--- config.mk ---
export PLATFORM = asap7
export DESIGN_NAME = sram_ctrl
export DESIGN_NICKNAME = d
export VERILOG_FILES = /design/src/rtl/sram_pkg.sv /design/src/rtl/sram_wait_cnt.sv /design/src/rtl/sram_ctrl.sv
export SDC_FILE = /design/constraint.sdc
export NUM_CORES = 1
export LEC_CHECK = 0
export ABC_AREA = 1
export BUFFER_PORTS_ARGS = -buffer_cell BUFx2_ASAP7_75t_R
export CORE_AREA = 0.8 0.8 9.3 9.5
export CORNER = TC
export DETAILED_ROUTE_END_ITERATION = 12
export DIE_AREA = 0 0 10.1 10.3
export PLACE_DENSITY = 0.72
export SYNTH_ARGS = -nofsm -noshare
export SYNTH_HDL_FRONTEND = slang
export SYNTH_HIERARCHICAL = 1
export SYNTH_MINIMUM_KEEP_SIZE = 0
export SYNTH_SLANG_ARGS = --single-unit
--- constraint.sdc ---
# times in ps, capacitances in fF
create_clock -name iClk -period 663 [get_ports iClk]
set_clock_uncertainty 15 [all_clocks]
set_input_delay 99.45 -clock iClk [delete_from_list [all_inputs] [get_ports iClk]]
set_output_delay 99.45 -clock iClk [all_outputs]
set_load 2 [all_outputs]
--- src/rtl/sram_pkg.sv ---
// Shared definitions for the asynchronous SRAM controller.
//   state_e    : controller FSM states
//   DefWaitRd  : default read access length (cycles with OE_n low)
//   DefWaitWr  : default write pulse length (cycles with WE_n low)
//   cnt_width(): bits needed by the wait counter to hold max_val-1
package sram_pkg;

  typedef enum logic [2:0] {
    StIdle,
    StRd,
    StWrSetup,
    StWrPulse,
    StWrHold
  } state_e;

  localparam int unsigned DefWaitRd = 2;
  localparam int unsigned DefWaitWr = 2;

  // The counter is loaded with (wait - 1), so it must represent max_val - 1.
  function automatic int unsigned cnt_width(input int unsigned max_val);
    return (max_val > 1) ? unsigned'($clog2(max_val)) : 1;
  endfunction

endpackage

--- src/rtl/sram_wait_cnt.sv ---
// Loadable down-counter with a done flag, used to time SRAM access phases.
//   clk_i, rst_ni : clock, asynchronous active-low reset
//   load_i        : load load_val_i (has priority over dec_i)
//   load_val_i    : value to load (phase length minus one)
//   dec_i         : decrement by one; saturates at zero
//   done_o        : counter is zero, i.e. the current cycle is the last one of the phase
module sram_wait_cnt #(
  parameter int unsigned Width = 1
) (
  input  logic             clk_i,
  input  logic             rst_ni,
  input  logic             load_i,
  input  logic [Width-1:0] load_val_i,
  input  logic             dec_i,
  output logic             done_o
);

  logic [Width-1:0] cnt_q;

  always_ff @(posedge clk_i or negedge rst_ni) begin
    if (!rst_ni) begin
      cnt_q <= '0;
    end else if (load_i) begin
      cnt_q <= load_val_i;
    end else if (dec_i && (cnt_q != '0)) begin
      cnt_q <= cnt_q - 1'b1;
    end
  end

  assign done_o = (cnt_q == '0);

endmodule

--- src/rtl/sram_ctrl.sv ---
// Single-port asynchronous SRAM controller with fully registered pad outputs.
//   iClk, iRst_n        : clock, asynchronous active-low reset
//   iReq/iWe/iAddr/iWData : CPU request (level, held until oAck), sampled at accept
//   oAck                : one-cycle completion pulse
//   oBusy               : transaction in progress
//   oRData              : data of the most recent completed read
//   oSramA/oSramD/oSramDOe : SRAM address, write data, data pad output enable
//   iSramD              : SRAM read data from the pad
//   oSramCe_n/oSramOe_n/oSramWe_n : active-low SRAM strobes
module sram_ctrl
  import sram_pkg::*;
#(
  parameter int unsigned ADDR_W  = 18,
  parameter int unsigned WAIT_RD = DefWaitRd,
  parameter int unsigned WAIT_WR = DefWaitWr
) (
  input  logic              iClk,
  input  logic              iRst_n,
  input  logic              iReq,
  input  logic              iWe,
  input  logic [19:0]       iAddr,
  input  logic [7:0]        iWData,
  output logic              oAck,
  output logic              oBusy,
  output logic [7:0]        oRData,
  output logic [ADDR_W-1:0] oSramA,
  output logic [7:0]        oSramD,
  output logic              oSramDOe,
  input  logic [7:0]        iSramD,
  output logic              oSramCe_n,
  output logic              oSramOe_n,
  output logic              oSramWe_n
);

  localparam int unsigned MaxWait = (WAIT_RD > WAIT_WR) ? WAIT_RD : WAIT_WR;
  localparam int unsigned CntW    = cnt_width(MaxWait);
  localparam logic [CntW-1:0] RdLoad = CntW'(WAIT_RD - 1);
  localparam logic [CntW-1:0] WrLoad = CntW'(WAIT_WR - 1);

  state_e            state_q, state_d;
  logic              ack_q, ack_d;
  logic              busy_q, busy_d;
  logic              ce_n_q, ce_n_d;
  logic              oe_n_q, oe_n_d;
  logic              we_n_q, we_n_d;
  logic              doe_q, doe_d;
  logic [ADDR_W-1:0] addr_q, addr_d;
  logic [7:0]        wdata_q, wdata_d;
  logic [7:0]        rdata_q, rdata_d;

  logic            cnt_load;
  logic [CntW-1:0] cnt_val;
  logic            cnt_dec;
  logic            cnt_done;

  // Upper CPU address bits lie outside the SRAM and are dropped.
  if (ADDR_W < 20) begin : g_addr_trunc
    logic unused_addr_hi;
    assign unused_addr_hi = ^iAddr[19:ADDR_W];
  end

  sram_wait_cnt #(
    .Width (CntW)
  ) u_wait_cnt (
    .clk_i      (iClk),
    .rst_ni     (iRst_n),
    .load_i     (cnt_load),
    .load_val_i (cnt_val),
    .dec_i      (cnt_dec),
    .done_o     (cnt_done)
  );

  always_comb begin
    state_d  = state_q;
    ack_d    = 1'b0;
    addr_d   = addr_q;
    wdata_d  = wdata_q;
    rdata_d  = rdata_q;
    cnt_load = 1'b0;
    cnt_val  = '0;
    cnt_dec  = 1'b0;

    unique case (state_q)
      StIdle: begin
        // The ack cycle blocks a new accept, which also gives the bus a turnaround cycle.
        if (iReq && !ack_q) begin
          addr_d  = iAddr[ADDR_W-1:0];
          wdata_d = iWData;
          if (iWe) begin
            state_d = StWrSetup;
          end else begin
            state_d  = StRd;
            cnt_load = 1'b1;
            cnt_val  = RdLoad;
          end
        end
      end
      StRd: begin
        if (cnt_done) begin
          state_d = StIdle;
          ack_d   = 1'b1;
          rdata_d = iSramD;
        end else begin
          cnt_dec = 1'b1;
        end
      end
      StWrSetup: begin
        state_d  = StWrPulse;
        cnt_load = 1'b1;
        cnt_val  = WrLoad;
      end
      StWrPulse: begin
        if (cnt_done) begin
          state_d = StWrHold;
        end else begin
          cnt_dec = 1'b1;
        end
      end
      StWrHold: begin
        state_d = StIdle;
        ack_d   = 1'b1;
      end
      default: state_d = StIdle;
    endcase

    // Strobes are decoded from the next state so the pads are glitch-free registers.
    busy_d = (state_d != StIdle);
    ce_n_d = (state_d == StIdle);
    oe_n_d = (state_d != StRd);
    we_n_d = (state_d != StWrPulse);
    doe_d  = (state_d == StWrSetup) || (state_d == StWrPulse) || (state_d == StWrHold);
  end

  always_ff @(posedge iClk or negedge iRst_n) begin
    if (!iRst_n) begin
      state_q <= StIdle;
      ack_q   <= 1'b0;
      busy_q  <= 1'b0;
      ce_n_q  <= 1'b1;
      oe_n_q  <= 1'b1;
      we_n_q  <= 1'b1;
      doe_q   <= 1'b0;
      addr_q  <= '0;
      wdata_q <= '0;
      rdata_q <= '0;
    end else begin
      state_q <= state_d;
      ack_q   <= ack_d;
      busy_q  <= busy_d;
      ce_n_q  <= ce_n_d;
      oe_n_q  <= oe_n_d;
      we_n_q  <= we_n_d;
      doe_q   <= doe_d;
      addr_q  <= addr_d;
      wdata_q <= wdata_d;
      rdata_q <= rdata_d;
    end
  end

  assign oAck      = ack_q;
  assign oBusy     = busy_q;
  assign oRData    = rdata_q;
  assign oSramA    = addr_q;
  assign oSramD    = wdata_q;
  assign oSramDOe  = doe_q;
  assign oSramCe_n = ce_n_q;
  assign oSramOe_n = oe_n_q;
  assign oSramWe_n = we_n_q;

endmodule

==> out/results.ini, run 1 <==
[final_layout]
multiInputGateArea_um2=10.8
area_delta_synth_final_pct=28.0
final_util=0.545
fillers=432
nets=368
regArea_um2=16.7
antenna_cells=0
final_cells=392
drive_gt1_frac=0.293

[sta]
hold_viol_final=0
max_freq_mhz=2970
fin_crit_ps=337
worstMarginPinSlew_ps=191
slew_headroom=0.403
rsz0062_at_grt=false
timing.final.crit_share=0.508
setup_viol=0
slew_violations=0
fin_ws_ps=326
fin_tns_setup_ps=0

[clock_tree]
tritoncts=built
clock_latency_ps=53
clk_pin_slew_ps=36
clk_path_buf_depth=2
cts.sinks=44
cts_resized=0
cts_root_buf=BUFx2
cts_made_buffers=5
postCtsSetupBuffers=0
cts_htree_levels=2
holdBufCountCts=0

[placement]
gp_congestion=0.512
io_buffers=77
place_inst=385
dp_hpwl_um=382
dp_slack_ps=310

[floorplanning]
initial_core_util=0.425
io_pins=80
die_h_um=10.3
rows=32
dieArea_um2=104
die-width_um=10.1
core_um2=73.2

[yosys]
synthDistinctLibCells=22
seq_area_frac_synth=0.535
netlist_area_um2=31.2
synth_seq_cells=44
ys_warn_count=33
synth_area_per_cell_um2=0.149
synthCells=209

[critical_path]
crit_path_start_kind=flop
path_cells=NAND3x2, NOR2x2, BUFx3, NAND2x1, OAI21x1
crit_fanout=34
required_ps=695
crit_path_end_kind=flop
arrival_ps=369
worstSetupPathType=flop to flop
slowest_stage=DFFASRHQNx1
cpPeakStageDelay_ps=95

[grt]
grt_pass1_wl_um=821
track_usage=0.0603
grt_overflow=0
grt_max_degree=45
grt_pass1_vias=1887

[drt]
viasPerCell=5.04
drc=0
first_iter_violations=50
wl_um=483
wire_per_inst_um=1.23
vias=1974
firstDrtPassIters=3
drtAntennaViolNets=0

[power]
p_total_uw=375
ir_drop_mv=1.51
p_leak_uw=0.0238
power_density_nw_per_um2=9410

[run]
drv_cap=0

[status]
status=finished, final reports clean

[min_path]
hold_class=flop to flop

-- state kept, by name, indices dropped and copies added (netlist names), 3 cells and up --
| signal | cells |
|---|---|
| oRData | 8 |
| oSramD | 8 |
| oSramA | 18 |
| state_q | 3 |
-- critical path: cells and delay by family, from the launching register on --
family	cells	cell delay (ps)
compound gates	1	15
simple gates	3	123
buf+inv	1	77
flops	1	95
-- synthesized netlist by cell type --
master | number | share of area
AND2x2 | 2 | 0.0056
AND3x1 | 1 | 0.0028
AO22x2 | 1 | 0.0047
AO31x2 | 1 | 0.0075
AOI21x1 | 1 | 0.0037
BUFx12f | 3 | 0.025
BUFx2 | 1 | 0.0023
BUFx3 | 1 | 0.0028
BUFx6f | 3 | 0.014
DFFASRHQNx1 | 44 | 0.54
INVx1 | 45 | 0.063
INVx2 | 2 | 0.0037
INVx3 | 1 | 0.0023
NAND2x1 | 60 | 0.17
NAND3x1 | 1 | 0.0051
NAND3x2 | 1 | 0.0094
NOR2x1 | 5 | 0.014
NOR2x2 | 2 | 0.0094
OA21x2 | 1 | 0.0033
OAI21x1 | 29 | 0.11
OR3x1 | 2 | 0.0056
TIEHIx1 | 2 | 0.0028
-- per-stage QoR --
step	hold WS, ps	area [µm²]
detailed placement	41.4	39.2
finish	38.6	39.9
CTS	39.2	39.9
floorplan	39.8	33.0
global placement	40.9	39.2
global route	39.4	39.9
-- layout make-up --
class	instances	area share
clock buffers	7	0.0179
inverters	48	0.0541
multi-input cells	107	0.272
flip-flops and latches	44	0.418
well taps	64	0.0468
tie cells	44	0.0482
repair buffers	78	0.143
-- cells in the final DEF (no fill, tap or decap), types with 2 or more instances in the layout --
cell | synthesis | final
INVx2 | 2 | 2
BUFx8 | 0 | 2
OR3x1 | 2 | 2
BUFx2 | 1 | 82
DFFASRHQNx1 | 44 | 44
TIEHIx1 | 2 | 44
NAND2x1 | 60 | 60
OAI21x1 | 29 | 29
NOR2x2 | 2 | 2
INVx1 | 45 | 45
AND2x2 | 2 | 2
NOR2x1 | 5 | 5
-- layer usage --
layer / vias to the layer above / GRT usage / wire length, µm
M6: 0 / 0 / 0
M5: 0 / 0.0202 / 21
M1: 800 / - / -
M2: 1017 / 0.136 / 179
M4: 35 / 0.0303 / 61
M3: 122 / 0.112 / 220
M7: - / 0 / 0
-- power breakdown --
part	switching (µW)	internal, µW
sequential	27.1	130
clock	23.2	17.8
combinational	106	71.6
total	156	219
-- logic make-up after synthesis --
family	share of synthesized area
buf+inv	0.114
flops	0.535
compound gates	0.128
other cells	0.00281
simple gates	0.220
-- path summary, 6_finish.rpt --
kind	slack (ps)	from	to	cells past startpoint
max	326	state_q[1]	oSramA[6]	5
min	39	oSramA[9]	oSramA[9]	1
max reg2reg	326	state_q[1]	oSramA[6]	5
min reg2reg	39	oSramA[9]	oSramA[9]	1
max in group asynchronous	486	iRst_n	oSramWe_n	1
min in group asynchronous	63	iRst_n	oSramA[5]	1
No activity file was read; power rests on OpenSTA's default activity.
==> inputs of run 2 (changes only) <==
- ABC_AREA: 1 -> 0
- CORE_AREA: 0.8 0.8 9.3 9.5 -> 0.8 0.8 9 9.2
- DIE_AREA: 0 0 10.1 10.3 -> 0 0 9.8 10
- PLACE_DENSITY: 0.72 -> 0.76
- clock period: 663 -> 300 ps (I/O delays scaled with it)
==> run 2 against run 1 <==
Against the previous run:
- area after synthesis shrank 6.4%
- global-route usage is 0.98 points higher
- largest cell class unchanged
- synthesized cell count fell by 7.7%
- sequential share of layout area fell by 0.71 points
- wire length grew 8.1%
- combinational power increased by 140%
==> out/results.ini, run 2 <==
[status]
status=finished, final reports clean

[critical_path]
path_delay_family=flip-flops
critPathBufInv=1  ; unchanged
rrSetupSlack_ps=33  ; -294 ps
slowest_stage=DFFASRHQNx1
crit_path_start_kind=flop
crit_fanout=33  ; -2.9%
crit_path_end_kind=flop
arrival_ps=289  ; -80 ps
cpPeakStageDelay_ps=82  ; -13 ps
worstSetupPathType=flop to flop
path_cells=AND5x2, BUFx3, AO21x2
required_ps=322  ; -373 ps

[grt]
grt_max_degree=34  ; -24%
track_usage=0.0701  ; +0.00980
grt_pass1_wl_um=905  ; +10%
grt_overflow=0  ; unchanged
grt_pass1_vias=2144  ; +14%

[drt]
first_iter_violations=54  ; +8.0%
drtAntennaViolNets=0  ; unchanged
dr_wl_m3_um=255  ; +16%
vias=2083  ; +5.5%
drc=0  ; unchanged
top_layer_used=M5
firstDrtPassIters=2  ; -1
wire_per_inst_um=1.27  ; +3.1%
wl_um=522  ; +8.1%
wl_m4_um=43  ; -30%
wl_m2_um=191  ; +6.7%
viasPerCell=5.07  ; +0.64%

[sta]
hold_viol_final=0  ; unchanged
slew_violations=0  ; unchanged
timing.final.crit_share=0.892  ; +0.383
slew_headroom=0.664  ; +0.261
worstMarginPinSlew_ps=108  ; -83.4 ps
max_freq_mhz=3740  ; +26%
setup_viol=0  ; unchanged
fin_crit_ps=267  ; -69.4 ps
fin_tns_setup_ps=0  ; unchanged
fin_hold_ws_ps=4.32  ; -34.3 ps
rsz0062_at_grt=false

[floorplanning]
rows=31  ; -3.1%
initial_core_util=0.427  ; +0.00191
io_pins=80  ; unchanged
die-width_um=9.80  ; -3.0%
die_h_um=10  ; -2.9%
core_um2=68.2  ; -6.8%
dieArea_um2=98.0  ; -5.8%

[clock_tree]
postCtsSetupBuffers=0  ; unchanged
cts_resized=0  ; unchanged
cts_made_buffers=5  ; unchanged
cts_htree_levels=2  ; unchanged
clock_latency_ps=53  ; about the same
cts_root_buf=BUFx2
cts.sinks=44  ; unchanged
tritoncts=built
clk_pin_slew_ps=36  ; about the same
clk_path_buf_depth=2  ; unchanged

[final_layout]
layout_commonest_cell=BUFx2
drive_gt1_frac=0.438  ; +0.146
final_cell_mix=BUFx2, INVx1, DFFASRHQNx1, TIEHIx1, NOR2x1
final_util=0.595  ; +0.0499
antenna_cells=0  ; unchanged
regArea_um2=16.7  ; unchanged
area_delta_synth_final_pct=39.1
multiInputGateArea_um2=8.84  ; -19%
nets=388  ; +5.4%
largest_register_ffs=18  ; unchanged
fillers=367  ; -15%

[yosys]
async_reset_ff_frac=1.00  ; unchanged
yosys.area.top_type=DFFASRHQNx1
synthDistinctLibCells=23  ; +4.5%
yosys.cell_count.top_type=INVx1
synth_area_leaders=DFFASRHQNx1, NOR2x1, AO21x2
ys_top_cells_by_count=INVx1, DFFASRHQNx1, NOR2x1
synth_area_per_cell_um2=0.151  ; +1.3%
netlist_area_um2=29.2  ; -6.4%
synthCells=193  ; -7.7%
ys.flop_type=DFFASRHQNx1
yosys.area.top_type_share=0.572  ; +0.0367
seq_area_frac_synth=0.572  ; +0.0367
ys_warn_count=33  ; unchanged
synth_seq_cells=44  ; unchanged

[placement]
dp_hpwl_um=377  ; -1.1%
gp_congestion=0.505  ; -1.4%
io_buffers=77  ; unchanged

[power]
power_density_nw_per_um2=20800  ; +120%
p_leak_uw=0.0253  ; +6.1%
ir_drop_mv=3.50  ; +130%
p_total_uw=845  ; +130%

[min_path]
hold_class=primary input to flop

[run]
drv_cap=0  ; unchanged

[run 2: changes by cell type after synthesis, sizes merged, moves of 3 or more]
cell | before | now
AO21 | 0 | 34
OAI21 | 29 | 0
NOR2 | 7 | 25
AND2 | 2 | 5
AND4 | 0 | 8
NAND2 | 60 | 3
[run 2: where the power goes]
| part | switching, µW | internal, µW |
|---|---|---|
| logic | 209 | 211 |
| clock network | 50.8 | 34.7 |
| registers | 52.9 | 287 |
[run 2: kinds of logic (layout without fill, tap and decap cells)]
family	count (synthesis)	count (layout)	synth area share
buffers and inverters	58	172	0.122
DFF	44	44	0.572
other	2	44	0.00300
AOI/OAI and AO/OA	41	41	0.140
and+or+nand+nor	48	48	0.162
[run 2: layout make-up]
cell class / instances / share of cell area
Sequential cell: 44 / 0.411
Tap cell: 62 / 0.0446
Inverter: 48 / 0.0517
Timing Repair Buffer: 116 / 0.211
Tie cell: 44 / 0.0474
Clock buffer: 8 / 0.0169
Multi-Input combinational cell: 89 / 0.218
[run 2: final timing paths]
kind                             from    endpoint  cells past startpoint
setup / recovery           state_q[1]   oSramA[4]                      3
hold / removal              iSramD[4]   oRData[4]                      3
setup reg to reg           state_q[1]   oSramA[4]                      3
hold reg to reg             oRData[2]   oRData[2]                      1
max in group asynchronous      iRst_n  oSramA[17]                      5
min in group asynchronous      iRst_n   oSramCe_n                      4
[run 2: layer usage]
layer  GRT usage  vias to the layer above
M1             -                      855
M2         0.142                     1066
M3         0.147                      111
M4        0.0263                       51
M5        0.0274                        0
M6             0                        0
M7             0                        -
[run 2: timing repair]
action,in CTS,in global routing
hold endpoints to repair,45,2
setup endpoints to repair,0,0
hold buffers,31,2
[run 2: through the flow]
stage          area (µm²)  setup WS (ps)  instances
5_1_grt              40.6           23.6        411
4_1_cts              40.4           35.6        409
2_1_floorplan        31.0           43.1        235
3_5_place_dp         37.5           41.2        370
6_report             40.6           32.5        411
3_3_place_gp         37.5           43.3        370
[run 2: worst register-to-register path, stage delays in order, from the launching register on]
cell and delay, ps:
DFFASRHQNx1 82, AND5x2 51, BUFx3 53, AO21x2 51
==> inputs of run 3 (changes only) <==
- CORE_AREA: 0.8 0.8 9 9.2 -> 0.8 0.8 8.9 9.1
- DIE_AREA: 0 0 9.8 10 -> 0 0 9.7 9.9
- SYNTH_HIERARCHICAL: 1 -> default
- SYNTH_MINIMUM_KEEP_SIZE: 0 -> default
==> run 3 against run 2 <==
Against the previous run:
- clock power grew 11%
- cell area shrank 4.5%
- via count grew 2.9%
- maximum frequency shrank 2.8%
- setup slack lost 7.8 ps
- critical path type unchanged
==> out/results.ini, run 3 <==
[status]
status=finished, final reports clean

[sta]
fin_tns_setup_ps=0  ; unchanged
setup_viol=0  ; unchanged
fin_hold_ws_ps=5.64  ; +1.32 ps
worstMarginPinSlew_ps=178  ; +70.6 ps
rsz0062_at_grt=false
slew_headroom=0.443  ; -0.221
max_freq_mhz=3630  ; -2.8%
slew_violations=0  ; unchanged
timing.final.crit_share=0.918  ; +0.0261
hold_viol_final=0  ; unchanged
fin_crit_ps=275  ; +7.84 ps

[critical_path]
reg2reg_from=state_q[0]
cpPeakStageDelay_ps=93  ; +11 ps
worstSetupPathType=flop to flop
crit_fanout=30  ; -9.1%
path_delay_family=simple AND/OR/NAND/NOR gates
slowest_stage=DFFASRHQNx1
crit_path_end_kind=flop
crit_path_start_kind=flop
required_ps=324  ; +2 ps
critPathBufInv=0  ; -1
startpoint=state_q[0]
arrival_ps=299  ; +10 ps
path_cells=AND5x2, OR2x2, OA21x2

[yosys]
synth_seq_cells=44  ; unchanged
async_reset_ff_frac=1.00  ; unchanged
ys_warn_count=1  ; -97%
ys_top_cells_by_count=INVx1, DFFASRHQNx1, AND2x2
synth_area_per_cell_um2=0.149  ; -1.3%
ys.flop_type=DFFASRHQNx1
yosys.area.top_type_share=0.580  ; +0.00753
synthDistinctLibCells=22  ; -4.3%
synthCells=193  ; unchanged
yosys.cell_count.top_type=INVx1
seq_area_frac_synth=0.580  ; +0.00753
yosys.area.top_type=DFFASRHQNx1
netlist_area_um2=28.8  ; -1.3%
synth_area_leaders=DFFASRHQNx1, AND2x2, INVx1

[clock_tree]
cts_htree_levels=2  ; unchanged
clk_path_buf_depth=2  ; unchanged
cts_made_buffers=5  ; unchanged
clk_pin_slew_ps=41  ; +5 ps
clock_latency_ps=54  ; +2 ps
cts_resized=0  ; unchanged
tritoncts=built
cts.sinks=44  ; unchanged
cts_root_buf=BUFx2
postCtsSetupBuffers=0  ; unchanged

[drt]
wl_um=559  ; +7.1%
wl_m2_um=222  ; +16%
wire_per_inst_um=1.46  ; +15%
top_layer_used=M5
dr_wl_m3_um=255  ; unchanged
drtAntennaViolNets=0  ; unchanged
viasPerCell=5.60  ; +10%
wl_m4_um=55  ; +28%
drc=0  ; unchanged
firstDrtPassIters=2  ; unchanged
first_iter_violations=38  ; -30%
vias=2143  ; +2.9%

[min_path]
hold_class=primary input to flop
min_from=iWData[4]

[final_layout]
layout_commonest_cell=BUFx2
drive_gt1_frac=0.467  ; +0.0291
final_cell_mix=BUFx2, INVx1, DFFASRHQNx1, TIEHIx1, AND2x2
area_delta_synth_final_pct=34.6
largest_register_ffs=18  ; unchanged
antenna_cells=0  ; unchanged
nets=362  ; -6.7%

[power]
power_density_nw_per_um2=21400  ; +3.0%
ir_drop_mv=4.17  ; +19%
p_leak_uw=0.0253  ; +0.14%

[placement]
dp_hpwl_um=406  ; +7.5%
io_buffers=77  ; unchanged
gp_congestion=0.530  ; +5.0%

[grt]
grt_pass1_vias=2071  ; -3.4%
track_usage=0.0727  ; +0.00255
grt_pass1_wl_um=913  ; +0.88%
grt_max_degree=38  ; +12%
grt_overflow=0  ; unchanged

[floorplanning]
dieArea_um2=96.0  ; -2.0%
core_um2=65.2  ; -4.5%
die-width_um=9.70  ; -1.0%
io_pins=80  ; unchanged
initial_core_util=0.442  ; +0.0144
rows=30  ; -3.2%
die_h_um=9.90  ; -1.0%

[run]
drv_cap=0  ; unchanged

-- run 3: cell count changes after synthesis, sizes merged, moves of 2 or more --
cell and change:
AND5 +8, OA21 +2, AND2 +20, AND4 -6
NOR3 -2, AO21 +2, OA211 +2, OR2 +2
NOR2 -25
-- run 3: worst reg2reg max path: stages, from the launching register on --
cell and delay (ps):
DFFASRHQNx1 93, AND5x2 92, OR2x2 38, OA21x2 21
-- run 3: final cells by class --
| type | instances | area (µm²) |
|---|---|---|
| Clock buffer | 7 | 0.714 |
| Clock inverter | 1 | 0.0729 |
| Fill cell | 367 | 26.4 |
| Inverter | 47 | 2.06 |
| Multi-Input combinational cell | 90 | 8.92 |
| Sequential cell | 44 | 16.7 |
| Tap cell | 60 | 1.75 |
| Tie cell | 44 | 1.92 |
| Timing Repair Buffer | 90 | 6.62 |
-- run 3: cell families (layout without fill, tap and decap cells) --
group,count (synthesis),in the layout,synth area share
other,1,44,0.00152
AOI/OAI and AO/OA,46,46,0.157
buffers and inverters,58,145,0.109
and+or+nand+nor,44,44,0.153
DFF,44,44,0.580
-- run 3: what timing repair did --
| action | CTS | global route |
|---|---|---|
| endpoints found under the setup margin | 0 | 0 |
| hold endpoints to repair | 6 | 4 |
| hold buffers | 5 | 4 |
-- run 3: final timing paths --
kind	to	slack, ps	depth (start not counted)
max in group asynchronous	u_wait_cnt.cnt_q	168	3
worst max register to register	oSramD[6]	25	3
worst min-delay path	oSramD[4]	6	3
worst min register to register	oRData[0]	43	1
worst max-delay path	oSramD[6]	25	3
min in group asynchronous	oSramA[12]	12	2
-- run 3: metal layers --
metal,vias up,track usage
M7,-,0
M5,0,0.0250
M6,0,0
M4,37,0.0285
M1,821,-
M2,1137,0.163
M3,148,0.141
-- run 3: where the power goes --
part / switching (µW) / leakage, µW / internal (µW) / total, µW
registers: 31.8 / 0.00753 / 286 / 317
clock network: 54.2 / 0.000895 / 40.7 / 94.9
logic: 212 / 0.0169 / 206 / 419
total: 298 / 0.0253 / 532 / 831
-- run 3: metrics by stage --
stage	util	cells	setup slack (ps)	area [µm²]	total power (µW)
4_1_cts	0.590	379	23.4	38.4	835
2_1_floorplan	-	236	82.0	30.7	635
3_5_place_dp	0.572	366	30.1	37.3	742
3_3_place_gp	0.572	366	32.6	37.3	737
5_1_grt	0.594	383	16.3	38.7	864
6_report	0.594	383	24.7	38.7	831
